File: src/rtl/pinaipple_chip_pkg.sv
// Shared types for the memristor-array chip sequencer.
//   op_e        : request opcode, encoding equals the chip instruction code
//   seq_state_e : sequencer phase
//   strobe_t    : chip strobe bundle {cbl, cblen, csl, cwl}
//   op_strobes  : strobe pattern driven during PULSE/SAMPLE for a given op
package pinaipple_chip_pkg;

  typedef enum logic [1:0] {
    OP_INFER    = 2'b00,
    OP_READ_REG = 2'b01,
    OP_READ_MEM = 2'b10,
    OP_PROG     = 2'b11
  } op_e;

  typedef enum logic [2:0] {
    StIdle,
    StSetup,
    StPulse,
    StSample,
    StHold,
    StResp
  } seq_state_e;

  typedef struct packed {
    logic cbl;
    logic cblen;
    logic csl;
    logic cwl;
  } strobe_t;

  localparam strobe_t StrobesOff = '0;

  function automatic strobe_t op_strobes(op_e op, logic wdata);
    strobe_t s;
    s = StrobesOff;
    case (op)
      OP_PROG: begin
        s.cbl   = wdata;
        s.cblen = 1'b1;
        s.csl   = 1'b0;
        s.cwl   = 1'b1;
      end
      OP_READ_MEM: begin
        s.cbl   = 1'b0;
        s.cblen = 1'b1;
        s.csl   = 1'b1;
        s.cwl   = 1'b1;
      end
      OP_READ_REG: begin
        s.cbl   = 1'b0;
        s.cblen = 1'b0;
        s.csl   = 1'b1;
        s.cwl   = 1'b0;
      end
      default: begin // OP_INFER
        s.cbl   = 1'b0;
        s.cblen = 1'b0;
        s.csl   = 1'b1;
        s.cwl   = 1'b1;
      end
    endcase
    return s;
  endfunction

endpackage

File: src/rtl/chip_data_sync.sv
// Multi-flop synchroniser for the asynchronous chip data return.
// Ports:
//   clk_i   : system clock
//   rst_ni  : asynchronous active-low reset, clears every stage to 0
//   data_i  : asynchronous input bus
//   data_o  : synchronised bus, SYNC_STG cycles behind data_i
module chip_data_sync #(
  parameter int unsigned SYNC_STG = 2,
  parameter int unsigned WIDTH    = 4
) (
  input  logic             clk_i,
  input  logic             rst_ni,
  input  logic [WIDTH-1:0] data_i,
  output logic [WIDTH-1:0] data_o
);

  logic [SYNC_STG-1:0][WIDTH-1:0] stage_q;

  always_ff @(posedge clk_i or negedge rst_ni) begin
    if (!rst_ni) begin
      stage_q <= '0;
    end else begin
      stage_q <= {stage_q[SYNC_STG-2:0], data_i};
    end
  end

  assign data_o = stage_q[SYNC_STG-1];

endmodule

File: src/rtl/chip_array_sequencer.sv
// Sequencer between the accelerator request port and the memristor-array chip pins.
// Takes one request at a time, drives instr/addr for SETUP_CYC cycles, asserts the
// op-specific strobes for PULSE_CYC cycles (plus the sample window for read ops),
// holds instr/addr for HOLD_CYC cycles and then pulses rsp_valid_o for one cycle.
// Ports:
//   clk_i, rst_ni                     : clock, asynchronous active-low reset
//   req_valid_i/req_ready_o           : request handshake (ready only in IDLE)
//   req_op_i, req_col_i, req_row_i,
//   req_wdata_i                       : request fields, latched on accept
//   rsp_valid_o, rsp_data_o           : one-cycle response strobe and captured data
//   busy_o                            : high whenever not IDLE
//   chip_clk_o                        : forwarded clk_i
//   cbl_o, cblen_o, csl_o, cwl_o      : chip strobes
//   instr_o, addr_col_o, addr_row_o   : chip instruction and address
//   chip_data_i                       : asynchronous chip data return
// Configuration macro SEQ_MULTI_SAMPLE_EN: sample window widened by two cycles and the
// last three synchronised samples are majority-voted per bit.
module chip_array_sequencer
  import pinaipple_chip_pkg::*;
#(
  parameter int unsigned SETUP_CYC = 4,
  parameter int unsigned PULSE_CYC = 8,
  parameter int unsigned HOLD_CYC  = 2,
  parameter int unsigned SYNC_STG  = 2
) (
  input  logic       clk_i,
  input  logic       rst_ni,
  input  logic       req_valid_i,
  output logic       req_ready_o,
  input  logic [1:0] req_op_i,
  input  logic [4:0] req_col_i,
  input  logic [4:0] req_row_i,
  input  logic       req_wdata_i,
  output logic       rsp_valid_o,
  output logic [3:0] rsp_data_o,
  output logic       busy_o,
  output logic       chip_clk_o,
  output logic       cbl_o,
  output logic       cblen_o,
  output logic       csl_o,
  output logic       cwl_o,
  output logic [1:0] instr_o,
  output logic [4:0] addr_col_o,
  output logic [4:0] addr_row_o,
  input  logic [3:0] chip_data_i
);

`ifdef SEQ_MULTI_SAMPLE_EN
  localparam int unsigned SampleCyc = SYNC_STG + 2;
`else
  localparam int unsigned SampleCyc = SYNC_STG;
`endif

  localparam int unsigned MaxSp  = (SETUP_CYC > PULSE_CYC) ? SETUP_CYC : PULSE_CYC;
  localparam int unsigned MaxHs  = (HOLD_CYC > SampleCyc) ? HOLD_CYC : SampleCyc;
  localparam int unsigned MaxCyc = (MaxSp > MaxHs) ? MaxSp : MaxHs;
  localparam int unsigned CntW   = $clog2(MaxCyc) + 1;

  // Counter load values: each phase runs while the counter walks down to zero.
  localparam logic [CntW-1:0] SetupLd  = CntW'(SETUP_CYC - 1);
  localparam logic [CntW-1:0] PulseLd  = CntW'(PULSE_CYC - 1);
  localparam logic [CntW-1:0] SampleLd = CntW'(SampleCyc - 1);
  localparam logic [CntW-1:0] HoldLd   = CntW'(HOLD_CYC - 1);

  seq_state_e      state_q;
  logic [CntW-1:0] cnt_q;
  op_e             instr_q;
  logic [4:0]      col_q;
  logic [4:0]      row_q;
  logic            wdata_q;
  strobe_t         strobe_q;
  logic            ready_q;
  logic            busy_q;
  logic            rsp_valid_q;
  logic [3:0]      rsp_data_q;
  logic [3:0]      sync_data;
  logic [3:0]      capture;

  chip_data_sync #(
    .SYNC_STG (SYNC_STG),
    .WIDTH    (4)
  ) u_sync (
    .clk_i  (clk_i),
    .rst_ni (rst_ni),
    .data_i (chip_data_i),
    .data_o (sync_data)
  );

`ifdef SEQ_MULTI_SAMPLE_EN
  // Two previous synchronised samples; the current one completes the vote.
  logic [1:0][3:0] hist_q;

  always_comb begin
    capture = (hist_q[1] & hist_q[0]) | (hist_q[1] & sync_data) | (hist_q[0] & sync_data);
  end

  always_ff @(posedge clk_i or negedge rst_ni) begin
    if (!rst_ni) begin
      hist_q <= '0;
    end else if (state_q == StSample) begin
      hist_q <= {hist_q[0], sync_data};
    end
  end
`else
  always_comb begin
    capture = sync_data;
  end
`endif

  always_ff @(posedge clk_i or negedge rst_ni) begin
    if (!rst_ni) begin
      state_q     <= StIdle;
      cnt_q       <= '0;
      instr_q     <= OP_INFER;
      col_q       <= '0;
      row_q       <= '0;
      wdata_q     <= 1'b0;
      strobe_q    <= StrobesOff;
      ready_q     <= 1'b1;
      busy_q      <= 1'b0;
      rsp_valid_q <= 1'b0;
      rsp_data_q  <= '0;
    end else begin
      rsp_valid_q <= 1'b0;
      case (state_q)
        StIdle: begin
          if (req_valid_i) begin
            instr_q    <= op_e'(req_op_i);
            col_q      <= req_col_i;
            row_q      <= req_row_i;
            wdata_q    <= req_wdata_i;
            rsp_data_q <= '0;
            ready_q    <= 1'b0;
            busy_q     <= 1'b1;
            cnt_q      <= SetupLd;
            state_q    <= StSetup;
          end
        end
        StSetup: begin
          if (cnt_q == '0) begin
            strobe_q <= op_strobes(instr_q, wdata_q);
            cnt_q    <= PulseLd;
            state_q  <= StPulse;
          end else begin
            cnt_q <= cnt_q - 1'b1;
          end
        end
        StPulse: begin
          if (cnt_q == '0) begin
            if (instr_q == OP_PROG) begin
              // Programming returns nothing, so skip the sample window.
              strobe_q <= StrobesOff;
              cnt_q    <= HoldLd;
              state_q  <= StHold;
            end else begin
              cnt_q   <= SampleLd;
              state_q <= StSample;
            end
          end else begin
            cnt_q <= cnt_q - 1'b1;
          end
        end
        StSample: begin
          if (cnt_q == '0) begin
            rsp_data_q <= capture;
            strobe_q   <= StrobesOff;
            cnt_q      <= HoldLd;
            state_q    <= StHold;
          end else begin
            cnt_q <= cnt_q - 1'b1;
          end
        end
        StHold: begin
          if (cnt_q == '0) begin
            rsp_valid_q <= 1'b1;
            cnt_q       <= '0;
            state_q     <= StResp;
          end else begin
            cnt_q <= cnt_q - 1'b1;
          end
        end
        StResp: begin
          // Park the chip bus at zero between requests.
          instr_q <= OP_INFER;
          col_q   <= '0;
          row_q   <= '0;
          ready_q <= 1'b1;
          busy_q  <= 1'b0;
          cnt_q   <= '0;
          state_q <= StIdle;
        end
        default: begin
          strobe_q <= StrobesOff;
          ready_q  <= 1'b1;
          busy_q   <= 1'b0;
          cnt_q    <= '0;
          state_q  <= StIdle;
        end
      endcase
    end
  end

  assign chip_clk_o  = clk_i;
  assign req_ready_o = ready_q;
  assign busy_o      = busy_q;
  assign rsp_valid_o = rsp_valid_q;
  assign rsp_data_o  = rsp_data_q;
  assign cbl_o       = strobe_q.cbl;
  assign cblen_o     = strobe_q.cblen;
  assign csl_o       = strobe_q.csl;
  assign cwl_o       = strobe_q.cwl;
  assign instr_o     = instr_q;
  assign addr_col_o  = col_q;
  assign addr_row_o  = row_q;

endmodule

File: config.mk
export PLATFORM = ihp-sg13g2
export DESIGN_NAME = chip_array_sequencer
export DESIGN_NICKNAME = d
export VERILOG_FILES = /design/src/rtl/pinaipple_chip_pkg.sv /design/src/rtl/chip_data_sync.sv /design/src/rtl/chip_array_sequencer.sv
export SDC_FILE = /design/constraint.sdc
export NUM_CORES = 1
export LEC_CHECK = 0
export BUFFER_PORTS_ARGS = -buffer_cell sg13g2_buf_2
export CAP_MARGIN = 5
export CORE_ASPECT_RATIO = 0.9
export CORE_MARGIN = 18
export CORE_UTILIZATION = 50
export CTS_CLUSTER_SIZE = 8
export DETAILED_ROUTE_END_ITERATION = 10
export HOLD_SLACK_MARGIN = 0.12
export PLACE_DENSITY = 0.74
export SLEW_MARGIN = 30
export SYNTH_ARGS = -nofsm -noshare
export SYNTH_HDL_FRONTEND = slang
export SYNTH_SLANG_ARGS = --single-unit
File: constraint.sdc
create_clock -name clk_i -period 1.2 [get_ports clk_i]
set_clock_uncertainty 0.1 [all_clocks]
set_input_delay 0.06 -clock clk_i [delete_from_list [all_inputs] [get_ports clk_i]]
set_output_delay 0.06 -clock clk_i [all_outputs]
set_load 0.1 [all_outputs]
==> qor.txt, run 1 <==
die span in y = 112 um
most used routing layer = Metal2
post-synth top area share = 60.1%
initial DRC count = 111
sequential cell area fraction in the yosys report = 60.1%
first-pass GRT wire length = 10.2 mm
Final Util = 69.3%
number of slew-limit violations in the final report = 0
Compound-Gate Fraction of Synth Area = 12.4%
CP Cell Sequence = buf_4 -> buf_4 -> buf_2
dpl hpwl = 4.48 mm
Layout Nets = 290
MaxCap Viol Count = 0
HP Class = reg2reg
CP Data Arrival Time = 0.97 ns
Initial Util = 53.0%
Root Buffer = buf_4
run status = finished, final reports clean
R2R Setup Slk = 0.09 ns
CP Class = clk2out
PnR worst setup slack = 0.0698 ns
Design Power = 5.90 mW
crit-path max FO = 8
vias in the first global route = 1595
Final Setup Violations = 0
Main synth FF type = dfrbpq_1
CTS Buffer Depth = 2
GR Util All Layers = 7.05%
mapped cell area = 0.00318 mm2
DP Cell Count = 234
Non-Filler Instances = 269
Worst-Margin Slew = 0.267 ns
post-synthesis xor/xnor area fraction = 0%
Port Buf Inserts = 43
Post-DRT Antenna Nets = 0
RSZ-0062 raised after global routing = false
DR pass1 iterations = 5
GPL Wtd Cong = 0.522
# H-tree levels = 3
relative slew slack = 89.3%
DR vias = 1552
largest net degree at the start of global routing = 9
Clk Latency, worst-skew pair = 0.22 ns
area delta synth->final = 30.9%
max-fanout violation count = 0
gr ovfl total = 0
Die Area = 0.0134 mm2
share of cells above drive strength 1 = 24.2%
clock slew at reported path FFs = 0.04 ns
crit path launch type = clock port
pre-CTS WS = 0.0466 ns
required time of the critical path = 1.04 ns
total wire length = 6.45 mm
PD cells = 1420 mW/mm2
Sum Neg Setup Slack = 0 ns
Yosys reg bits = 39
grt Metal4 use = 0%
# IOs = 44
Synth warnings = 1
post-synth top area cell = dfrbpq_1
multiplexer share of the synthesized area = 1.14%
Layout fillers = 281
CTS tree = done
CP delay by family, top = buffers and inverters
Most common cell on crit path = buf_4
Max stage delay on crit path = 0.19 ns
Peak VDD IR = 19.3 mV
main combinational cell family by area after synthesis = simple AND/OR/NAND/NOR gates
Tap Count = 0
most frequent cells in the layout = buf_2, dfrbpq_1, o21ai_1
number of antenna diodes = 0
library cells used by synthesis = 26
syn_nets = 202
CTS Buf Count = 9
Hold Vio Cnt, Final = 0
CORE AREA = 0.00600 mm2
Synth Instances = 182
die width = 120 um
CP endpoint kind = primary output
top cells by area, synth = dfrbpq_1, o21ai_1, nand2_1, nand3_1, inv_1
GR Util Metal3 = 10.5%
vias per std cell = 5.77
residual DRC count = 0
Row Count = 19
Wirelength per Cell = 24.0 um
Leak = 145 nW
CP max-delay cell = buf_2
syn_area_per_cell = 17.5 um2
antenna violations before repair = 0
simple-gate share of the synthesized area = 20.3%
CP bufs+invs = 3
commonest non-fill, non-tap cell in the layout = buf_2
Metal2 GRT Util = 18.7%
==> per-layer routing <==
metal	routed length (um)	share of wire (%)
Metal2	3600	56
Metal3	2590	40
Metal4	255	4.0
Metal5	1	0.016
==> tightest hold or removal path, stage by stage (launching register included) <==
cell      delay (ns)
dfrbpq_1        0.17
nand3_1         0.04
o21ai_1         0.04
==> synth_stat cells, types with 2 or more instances <==
cell      count
nor2_1        7
or2_1         2
nor2b_1       4
a21o_1        3
or2_2         2
buf_4         3
buf_1         3
or4_1         2
a21oi_1       6
nor4_1        3
o21ai_1      31
a22oi_1       2
dfrbpq_1     39
nand2_1      28
mux2_1        2
nor3_1        3
buf_2         4
nand3_1      11
inv_1        16
and2_1        5
==> registers in the layout (all words and copies together) (netlist names), 2 cells and up <==
| signal | count |
|---|---|
| u_sync.stage_q | 4 |
| addr_row_o | 5 |
| rsp_data_o | 4 |
| instr_o | 2 |
| state_q | 3 |
| u_sync.data_o | 4 |
| addr_col_o | 5 |
| cnt_q | 4 |
==> metrics by stage <==
step                cell area [um2]  hold WS [ns]
CTS                            4140         0.181
finish                         4160         0.186
global placement               3620        0.0509
global route                   4160         0.183
floorplan                      3180      -0.00777
detailed placement             3620        0.0509
==> logic make-up (layout without fill, tap and decap cells) <==
logic type	Yosys count	after routing
and+or+nand+nor	73	73
AOI/OAI and AO/OA	42	42
DFF	39	39
buffers and inverters	26	113
muxes	2	2
==> report_power, final <==
part / total (mW) / internal (mW) / switching [mW]
logic: 2.59 / 0.699 / 1.89
registers: 2.61 / 2.39 / 0.221
clock network: 0.705 / 0.301 / 0.404
total: 5.90 / 3.39 / 2.51
==> final timing paths <==
kind,from,to,depth (start not counted)
worst max register to register,cnt_q[1]$_DFFE_PN0P_,cwl_o$_DFFE_PN0P_,5
max in group asynchronous,rst_ni,req_ready_o$_DFFE_PN1P_,4
worst max-delay path,clk_i,chip_clk_o,3
worst min register to register,u_sync.data_o[0]$_DFF_PN0_,rsp_data_o[0]$_DFFE_PN0P_,2
min in group asynchronous,rst_ni,u_sync.stage_q[0]$_DFF_PN0_,2
worst min-delay path,u_sync.data_o[0]$_DFF_PN0_,rsp_data_o[0]$_DFFE_PN0P_,2
==> repair_timing <==
item	CTS	global route
setup buffers	0	2
endpoints found under the hold margin	38	0
hold buffers	23	0
endpoints found under the setup margin	0	16
gates resized for setup	0	4
==> final cells by class <==
type	instances	area, um2	area share, %
Timing Repair Buffer	86	929	22.3
Multi-Input combinational cell	117	1080	26.0
Inverter	16	87.1	2.09
Clock buffer	11	147	3.53
Sequential cell	39	1910	46.0
(Power assumes the default switching activity.)
==> run 2, diff against run 1 <==
--- a/config.mk
+++ b/config.mk
@@ -14,6 +14,8 @@
 export DETAILED_ROUTE_END_ITERATION = 10
 export HOLD_SLACK_MARGIN = 0.12
 export PLACE_DENSITY = 0.74
+export RECOVER_POWER = 100
+export SKIP_CTS_REPAIR_TIMING = 1
 export SLEW_MARGIN = 30
 export SYNTH_ARGS = -nofsm -noshare
 export SYNTH_HDL_FRONTEND = slang
==> run 2 against run 1 <==
Net effect: clock power decreased by 2%; critical path depth unchanged; global-route usage is 0.61 points lower; via count is 0.19% lower; die area did not move; critical path type unchanged; worst hold slack got worse by 0.082 ns; sequential cell count did not move; sequential power is essentially flat; final cell count fell by 0.37%; non-clock buffer count decreased by 1; total power is 1.8% lower.
==> qor.txt, run 2 (synthesis results as in run 1) <==
run status = finished, final reports clean
DR pass1 iterations = 4 (-1)
CTS tree = done
Leak = 146 nW (+0.13%)
combinational share of power = 43.1% (-0.7 points)
number of antenna diodes = 0 (unchanged)
clock slew at reported path FFs = 0.04 ns (about the same)
Final Setup Violations = 0 (unchanged)
die span in y = 112 um (unchanged)
HP Start = req_valid_i
Initial Util = 53.0% (unchanged)
residual DRC count = 0 (unchanged)
Peak VDD IR = 22.7 mV (+18%)
DR vias = 1549 (-0.19%)
Row Count = 19 (unchanged)
max-fanout violation count = 0 (unchanged)
Metal4 wire len = 291 um (+14%)
RR Startpoint = state_q[1]$_DFFE_PN0P_
die width = 120 um (unchanged)
share of cells above drive strength 1 = 14.2% (-10 points)
Root Buffer = buf_4
initial DRC count = 97 (-13%)
Layout Nets = 289 (-0.34%)
length of routed wiring on Metal2 = 3.54 mm (-1.8%)
CTS Buf Count = 9 (unchanged)
commonest non-fill, non-tap cell in the layout = buf_1
GPL Wtd Cong = 0.522 (unchanged)
dpl hpwl = 4.48 mm (unchanged)
PnR worst setup slack = 0.0488 ns (-0.0210 ns)
vias per std cell = 5.78 (+0.18%)
largest net degree at the start of global routing = 9 (unchanged)
R2R Setup Slk = 0.09 ns (about the same)
MaxCap Viol Count = 0 (unchanged)
final hold slack = 0.104 ns (-0.0816 ns)
total wire length = 6.49 mm (+0.65%)
HP Class = in2reg
antenna violations before repair = 0 (unchanged)
vias in the first global route = 1490 (-6.6%)
clock power share = 11.9% (about the same)
Layout fillers = 299 (+6.4%)
Net Sw Frac = 43.3% (+0.74 points)
R2R Path End = rsp_data_o[3]$_DFFE_PN0P_
Worst-Margin Slew = 0.439 ns (+0.172 ns)
RSZ-0062 raised after global routing = false
PD cells = 1420 mW/mm2 (about the same)
Post-DRT Antenna Nets = 0 (unchanged)
most frequent cells in the layout = buf_1, dfrbpq_1, o21ai_1
# H-tree levels = 3 (unchanged)
# IOs = 44 (unchanged)
crit path launch type = clock port
Sum Neg Setup Slack = 0 ns (unchanged)
CTS Buffer Depth = 2 (unchanged)
Port Buf Inserts = 43 (unchanged)
GR Util All Layers = 6.44% (-0.61 points)
first-pass GRT wire length = 9.32 mm (-8.4%)
WHS Endpoint = req_ready_o$_DFFE_PN1P_
hold depth = 4 (+2)
CP Class = clk2out
Tap Count = 0 (unchanged)
required time of the critical path = 1.04 ns (about the same)
Psw = 2.51 mW (about the same)
Final Util = 68.2% (-1.1 points)
area delta synth->final = 28.7%
Max Used Layer = Metal4
pre-CTS WS = 0.0466 ns (unchanged)
relative slew slack = 82.5% (-6.9 points)
Clk Latency, worst-skew pair = 0.22 ns (about the same)
Die Area = 0.0134 mm2 (unchanged)
CP endpoint kind = primary output
Hold Vio Cnt, Final = 0 (unchanged)
gr ovfl total = 0 (unchanged)
Seq pwr share = 45.0% (+0.8 points)
number of slew-limit violations in the final report = 0 (unchanged)
CORE AREA = 0.00600 mm2 (unchanged)
Wirelength per Cell = 24.2 um (+1.0%)
Reg2Reg Depth = 4 (-1)
CP Data Arrival Time = 0.99 ns (+0.02 ns)
Metal3 Routed Length = 2.66 mm (+2.8%)
P_int = 3.28 mW (-3.0%)
crit-path max FO = 8 (unchanged)
[run 2: cell types whose count changed in the layout (fill, tap and decap cells not counted), sizes merged]
cell	previous run	this run
buf	74	72
dlygate4sd3	23	24
[run 2: worst max-delay path: stages]
cell and delay [ns]:
buf_4 0.09, buf_2 0.11, buf_2 0.20
[run 2: power by group through the flow]
stage	combinational (mW)	sequential, mW	clock (mW)
6_report	2.50	2.61	0.691
5_1_grt	2.66	2.65	0.756
4_1_cts	2.51	2.60	0.719
3_5_place_dp	2.50	2.62	0.138
3_3_place_gp	2.48	2.61	0.138
2_1_floorplan	0.938	3.65	0.130
[run 2: worst max path at each step]
stage / end / from / slack (ns) / cells past startpoint
floorplan: state_q[1]$_DFFE_PN0P_ / instr_o[1]$_DFFE_PN0P_ / 0.05 / 4
global placement: cwl_o$_DFFE_PN0P_ / cnt_q[0]$_DFFE_PN0P_ / 0.08 / 5
detailed placement: cwl_o$_DFFE_PN0P_ / cnt_q[0]$_DFFE_PN0P_ / 0.05 / 5
CTS: cwl_o$_DFFE_PN0P_ / cnt_q[0]$_DFFE_PN0P_ / 0.04 / 5
global route: cnt_q[2]$_DFFE_PN0P_ / state_q[1]$_DFFE_PN0P_ / 0.01 / 5
finish: chip_clk_o / clk_i / 0.05 / 3
[run 2: final cells by class]
type | instances | area, um2 | share of cell area, %
Sequential cell | 39 | 1910 | 46.8
Multi-Input combinational cell | 117 | 1080 | 26.3
Timing Repair Buffer | 85 | 871 | 21.3
Clock buffer | 11 | 142 | 3.46
Inverter | 16 | 87.1 | 2.13
[run 2: metrics by stage]
stage | area [um2] | std cells | power [mW]
global route | 4090 | 268 | 6.07
floorplan | 3180 | 182 | 4.71
detailed placement | 3620 | 234 | 5.26
CTS | 3760 | 244 | 5.83
finish | 4090 | 268 | 5.79
global placement | 3620 | 234 | 5.23
[run 2: metal layers]
layer / GRT usage [%] / vias to the layer above
Metal1: - / 810
Metal2: 16.0 / 693
Metal3: 10.3 / 46
Metal4: 0.141 / 0
Metal5: 0 / -
==> run 3, diff against run 2 <==
--- a/config.mk
+++ b/config.mk
@@ -8,12 +8,11 @@
 export BUFFER_PORTS_ARGS = -buffer_cell sg13g2_buf_2
 export CAP_MARGIN = 5
 export CORE_ASPECT_RATIO = 0.9
-export CORE_MARGIN = 18
-export CORE_UTILIZATION = 50
+export CORE_UTILIZATION = 53
 export CTS_CLUSTER_SIZE = 8
 export DETAILED_ROUTE_END_ITERATION = 10
 export HOLD_SLACK_MARGIN = 0.12
-export PLACE_DENSITY = 0.74
+export PLACE_DENSITY = 0.78
 export RECOVER_POWER = 100
 export SKIP_CTS_REPAIR_TIMING = 1
 export SLEW_MARGIN = 30
==> run 3 against run 2 <==
Net effect: critical path depth stayed put; highest routed layer unchanged; sequential cell count stayed put; utilization is 2.8 points higher; sequential power hardly changed; non-clock buffer count is 5 higher; sequential share of layout area is 0.58 points lower.
==> qor.txt, run 3 (synthesis results as in run 1) <==
DR pass1 iterations = 4 (unchanged)
HP Class = reg2reg
largest net degree at the start of global routing = 9 (unchanged)
P_int = 3.30 mW (+0.64%)
clock power share = 12.0% (about the same)
placed inst area = 0.00363 mm2 (+0.30%)
Non-Filler Instances = 273 (+1.9%)
Finished Cell Area = 0.00414 mm2 (+1.2%)
DP Cell Count = 237 (+1.3%)
Seq pwr share = 44.4% (-0.6 points)
first-pass GRT wire length = 8.96 mm (-3.9%)
Net Sw Frac = 43.4% (+0.065 points)
Final Setup Violations = 0 (unchanged)
fin crit share = 95.8%
CP Class = clk2out
CTS Buffer Depth = 2 (unchanged)
CTS Buf Count = 9 (unchanged)
clock slew at reported path FFs = 0.04 ns (about the same)
commonest non-fill, non-tap cell in the layout = buf_1
residual DRC count = 0 (unchanged)
crit path launch type = clock port
Die Area = 0.0126 mm2 (-5.6%)
Initial Util = 54.5% (+1.6 points)
Most common cell on crit path = buf_2
Tmin final = 1.15 ns
HP Start = u_sync.data_o[3]$_DFF_PN0_
Psw = 2.53 mW (+0.90%)
CORE AREA = 0.00583 mm2 (-2.9%)
Leak = 136 nW (-6.9%)
Clk Latency, worst-skew pair = 0.22 ns (about the same)
GR Util All Layers = 6.48% (+0.035 points)
required time of the critical path = 1.04 ns (about the same)
Max Freq = 873 MHz
DR vias = 1616 (+4.3%)
MaxCap Viol Count = 0 (unchanged)
vias per std cell = 5.92 (+2.4%)
Reg2Reg Depth = 4 (unchanged)
max-fanout violation count = 0 (unchanged)
Design Power = 5.84 mW (+0.75%)
Layout Nets = 294 (+1.7%)
RR Startpoint = cnt_q[3]$_DFFE_PN0P_
crit-path max FO = 8 (unchanged)
die width = 117 um (-2.8%)
CTS tree = done
CP Data Arrival Time = 0.99 ns (about the same)
share of cells above drive strength 1 = 15.4% (+1.2 points)
gr ovfl total = 0 (unchanged)
GPL Wtd Cong = 0.510 (-2.3%)
area delta synth->final = 30.2%
PD cells = 1410 mW/mm2 (-0.40%)
dpl hpwl = 4.23 mm (-5.6%)
Root Buffer = buf_4
relative slew slack = 82.1% (-0.41 points)
CP endpoint kind = primary output
run status = finished, final reports clean
most frequent cells in the layout = buf_1, dfrbpq_1, o21ai_1
Hold Vio Cnt, Final = 0 (unchanged)
Peak VDD IR = 11.7 mV (-49%)
CP Cell Sequence = buf_4 -> buf_2 -> buf_2
Port Buf Inserts = 43 (unchanged)
Post-DRT Antenna Nets = 0 (unchanged)
antenna violations before repair = 0 (unchanged)
number of slew-limit violations in the final report = 0 (unchanged)
CP max-delay cell = buf_2
Tap Count = 0 (unchanged)
initial DRC count = 157 (+62%)
Max stage delay on crit path = 0.20 ns (about the same)
critical path launch point = clk_i
die span in y = 108 um (-2.8%)
hold depth = 2 (-2)
Worst-Margin Slew = 0.450 ns (+0.0104 ns)
Row Count = 19 (unchanged)
Wirelength per Cell = 24.7 um (+1.8%)
# H-tree levels = 3 (unchanged)
total wire length = 6.73 mm (+3.7%)
combinational share of power = 43.6% (+0.5 points)
# IOs = 44 (unchanged)
vias in the first global route = 1455 (-2.3%)
number of antenna diodes = 0 (unchanged)
==> run 3: metal layers <==
| layer | GRT usage, % | vias up | wire [um] | part of all wire (%) |
|---|---|---|---|---|
| Metal5 | 0 | - | 0 | 0 |
| Metal4 | 0.150 | 0 | 359 | 5.3 |
| Metal3 | 10.3 | 52 | 2690 | 40 |
| Metal2 | 16.3 | 744 | 3680 | 55 |
| Metal1 | - | 820 | - | - |
==> run 3: final timing paths <==
path                                              end  slack [ns]
max reg2reg                    state_q[1]$_DFFE_PN0P_        0.06
max                                        chip_clk_o        0.05
min                         rsp_data_o[3]$_DFFE_PN0P_        0.19
min reg2reg                 rsp_data_o[3]$_DFFE_PN0P_        0.19
min in group asynchronous  u_sync.data_o[1]$_DFF_PN0_        0.38
max in group asynchronous     req_ready_o$_DFFE_PN1P_        0.33
==> run 3: area by class of cell <==
cell class	count	area, um2
inverters	16	87.1
repair buffers	90	911
multi-input cells	117	1090
clock buffers	11	142
flip-flops and latches	39	1910
fillers	261	1690
==> run 3: power groups by stage <==
stage / registers, mW / clock network (mW) / logic, mW
floorplan: 3.65 / 0.130 / 0.938
global placement: 2.60 / 0.138 / 2.49
detailed placement: 2.60 / 0.138 / 2.52
CTS: 2.58 / 0.730 / 2.52
global route: 2.64 / 0.767 / 2.70
finish: 2.59 / 0.701 / 2.54
==> run 3: through the flow <==
step                util, %  worst slack, ns  hold WS (ns)  setup TNS (ns)
floorplan                 -           0.0480      -0.00777               0
global placement       62.3           0.0853        0.0511               0
detailed placement     62.3           0.0478        0.0510               0
CTS                    64.7          0.00776        -0.189               0
global route           71.0         -0.00700         0.177        -0.00700
finish                 71.0           0.0504         0.186               0
==> run 3: worst max-delay path: cells and delay by family <==
family                 cells  cell delay [ns]
buffers and inverters      3             0.38
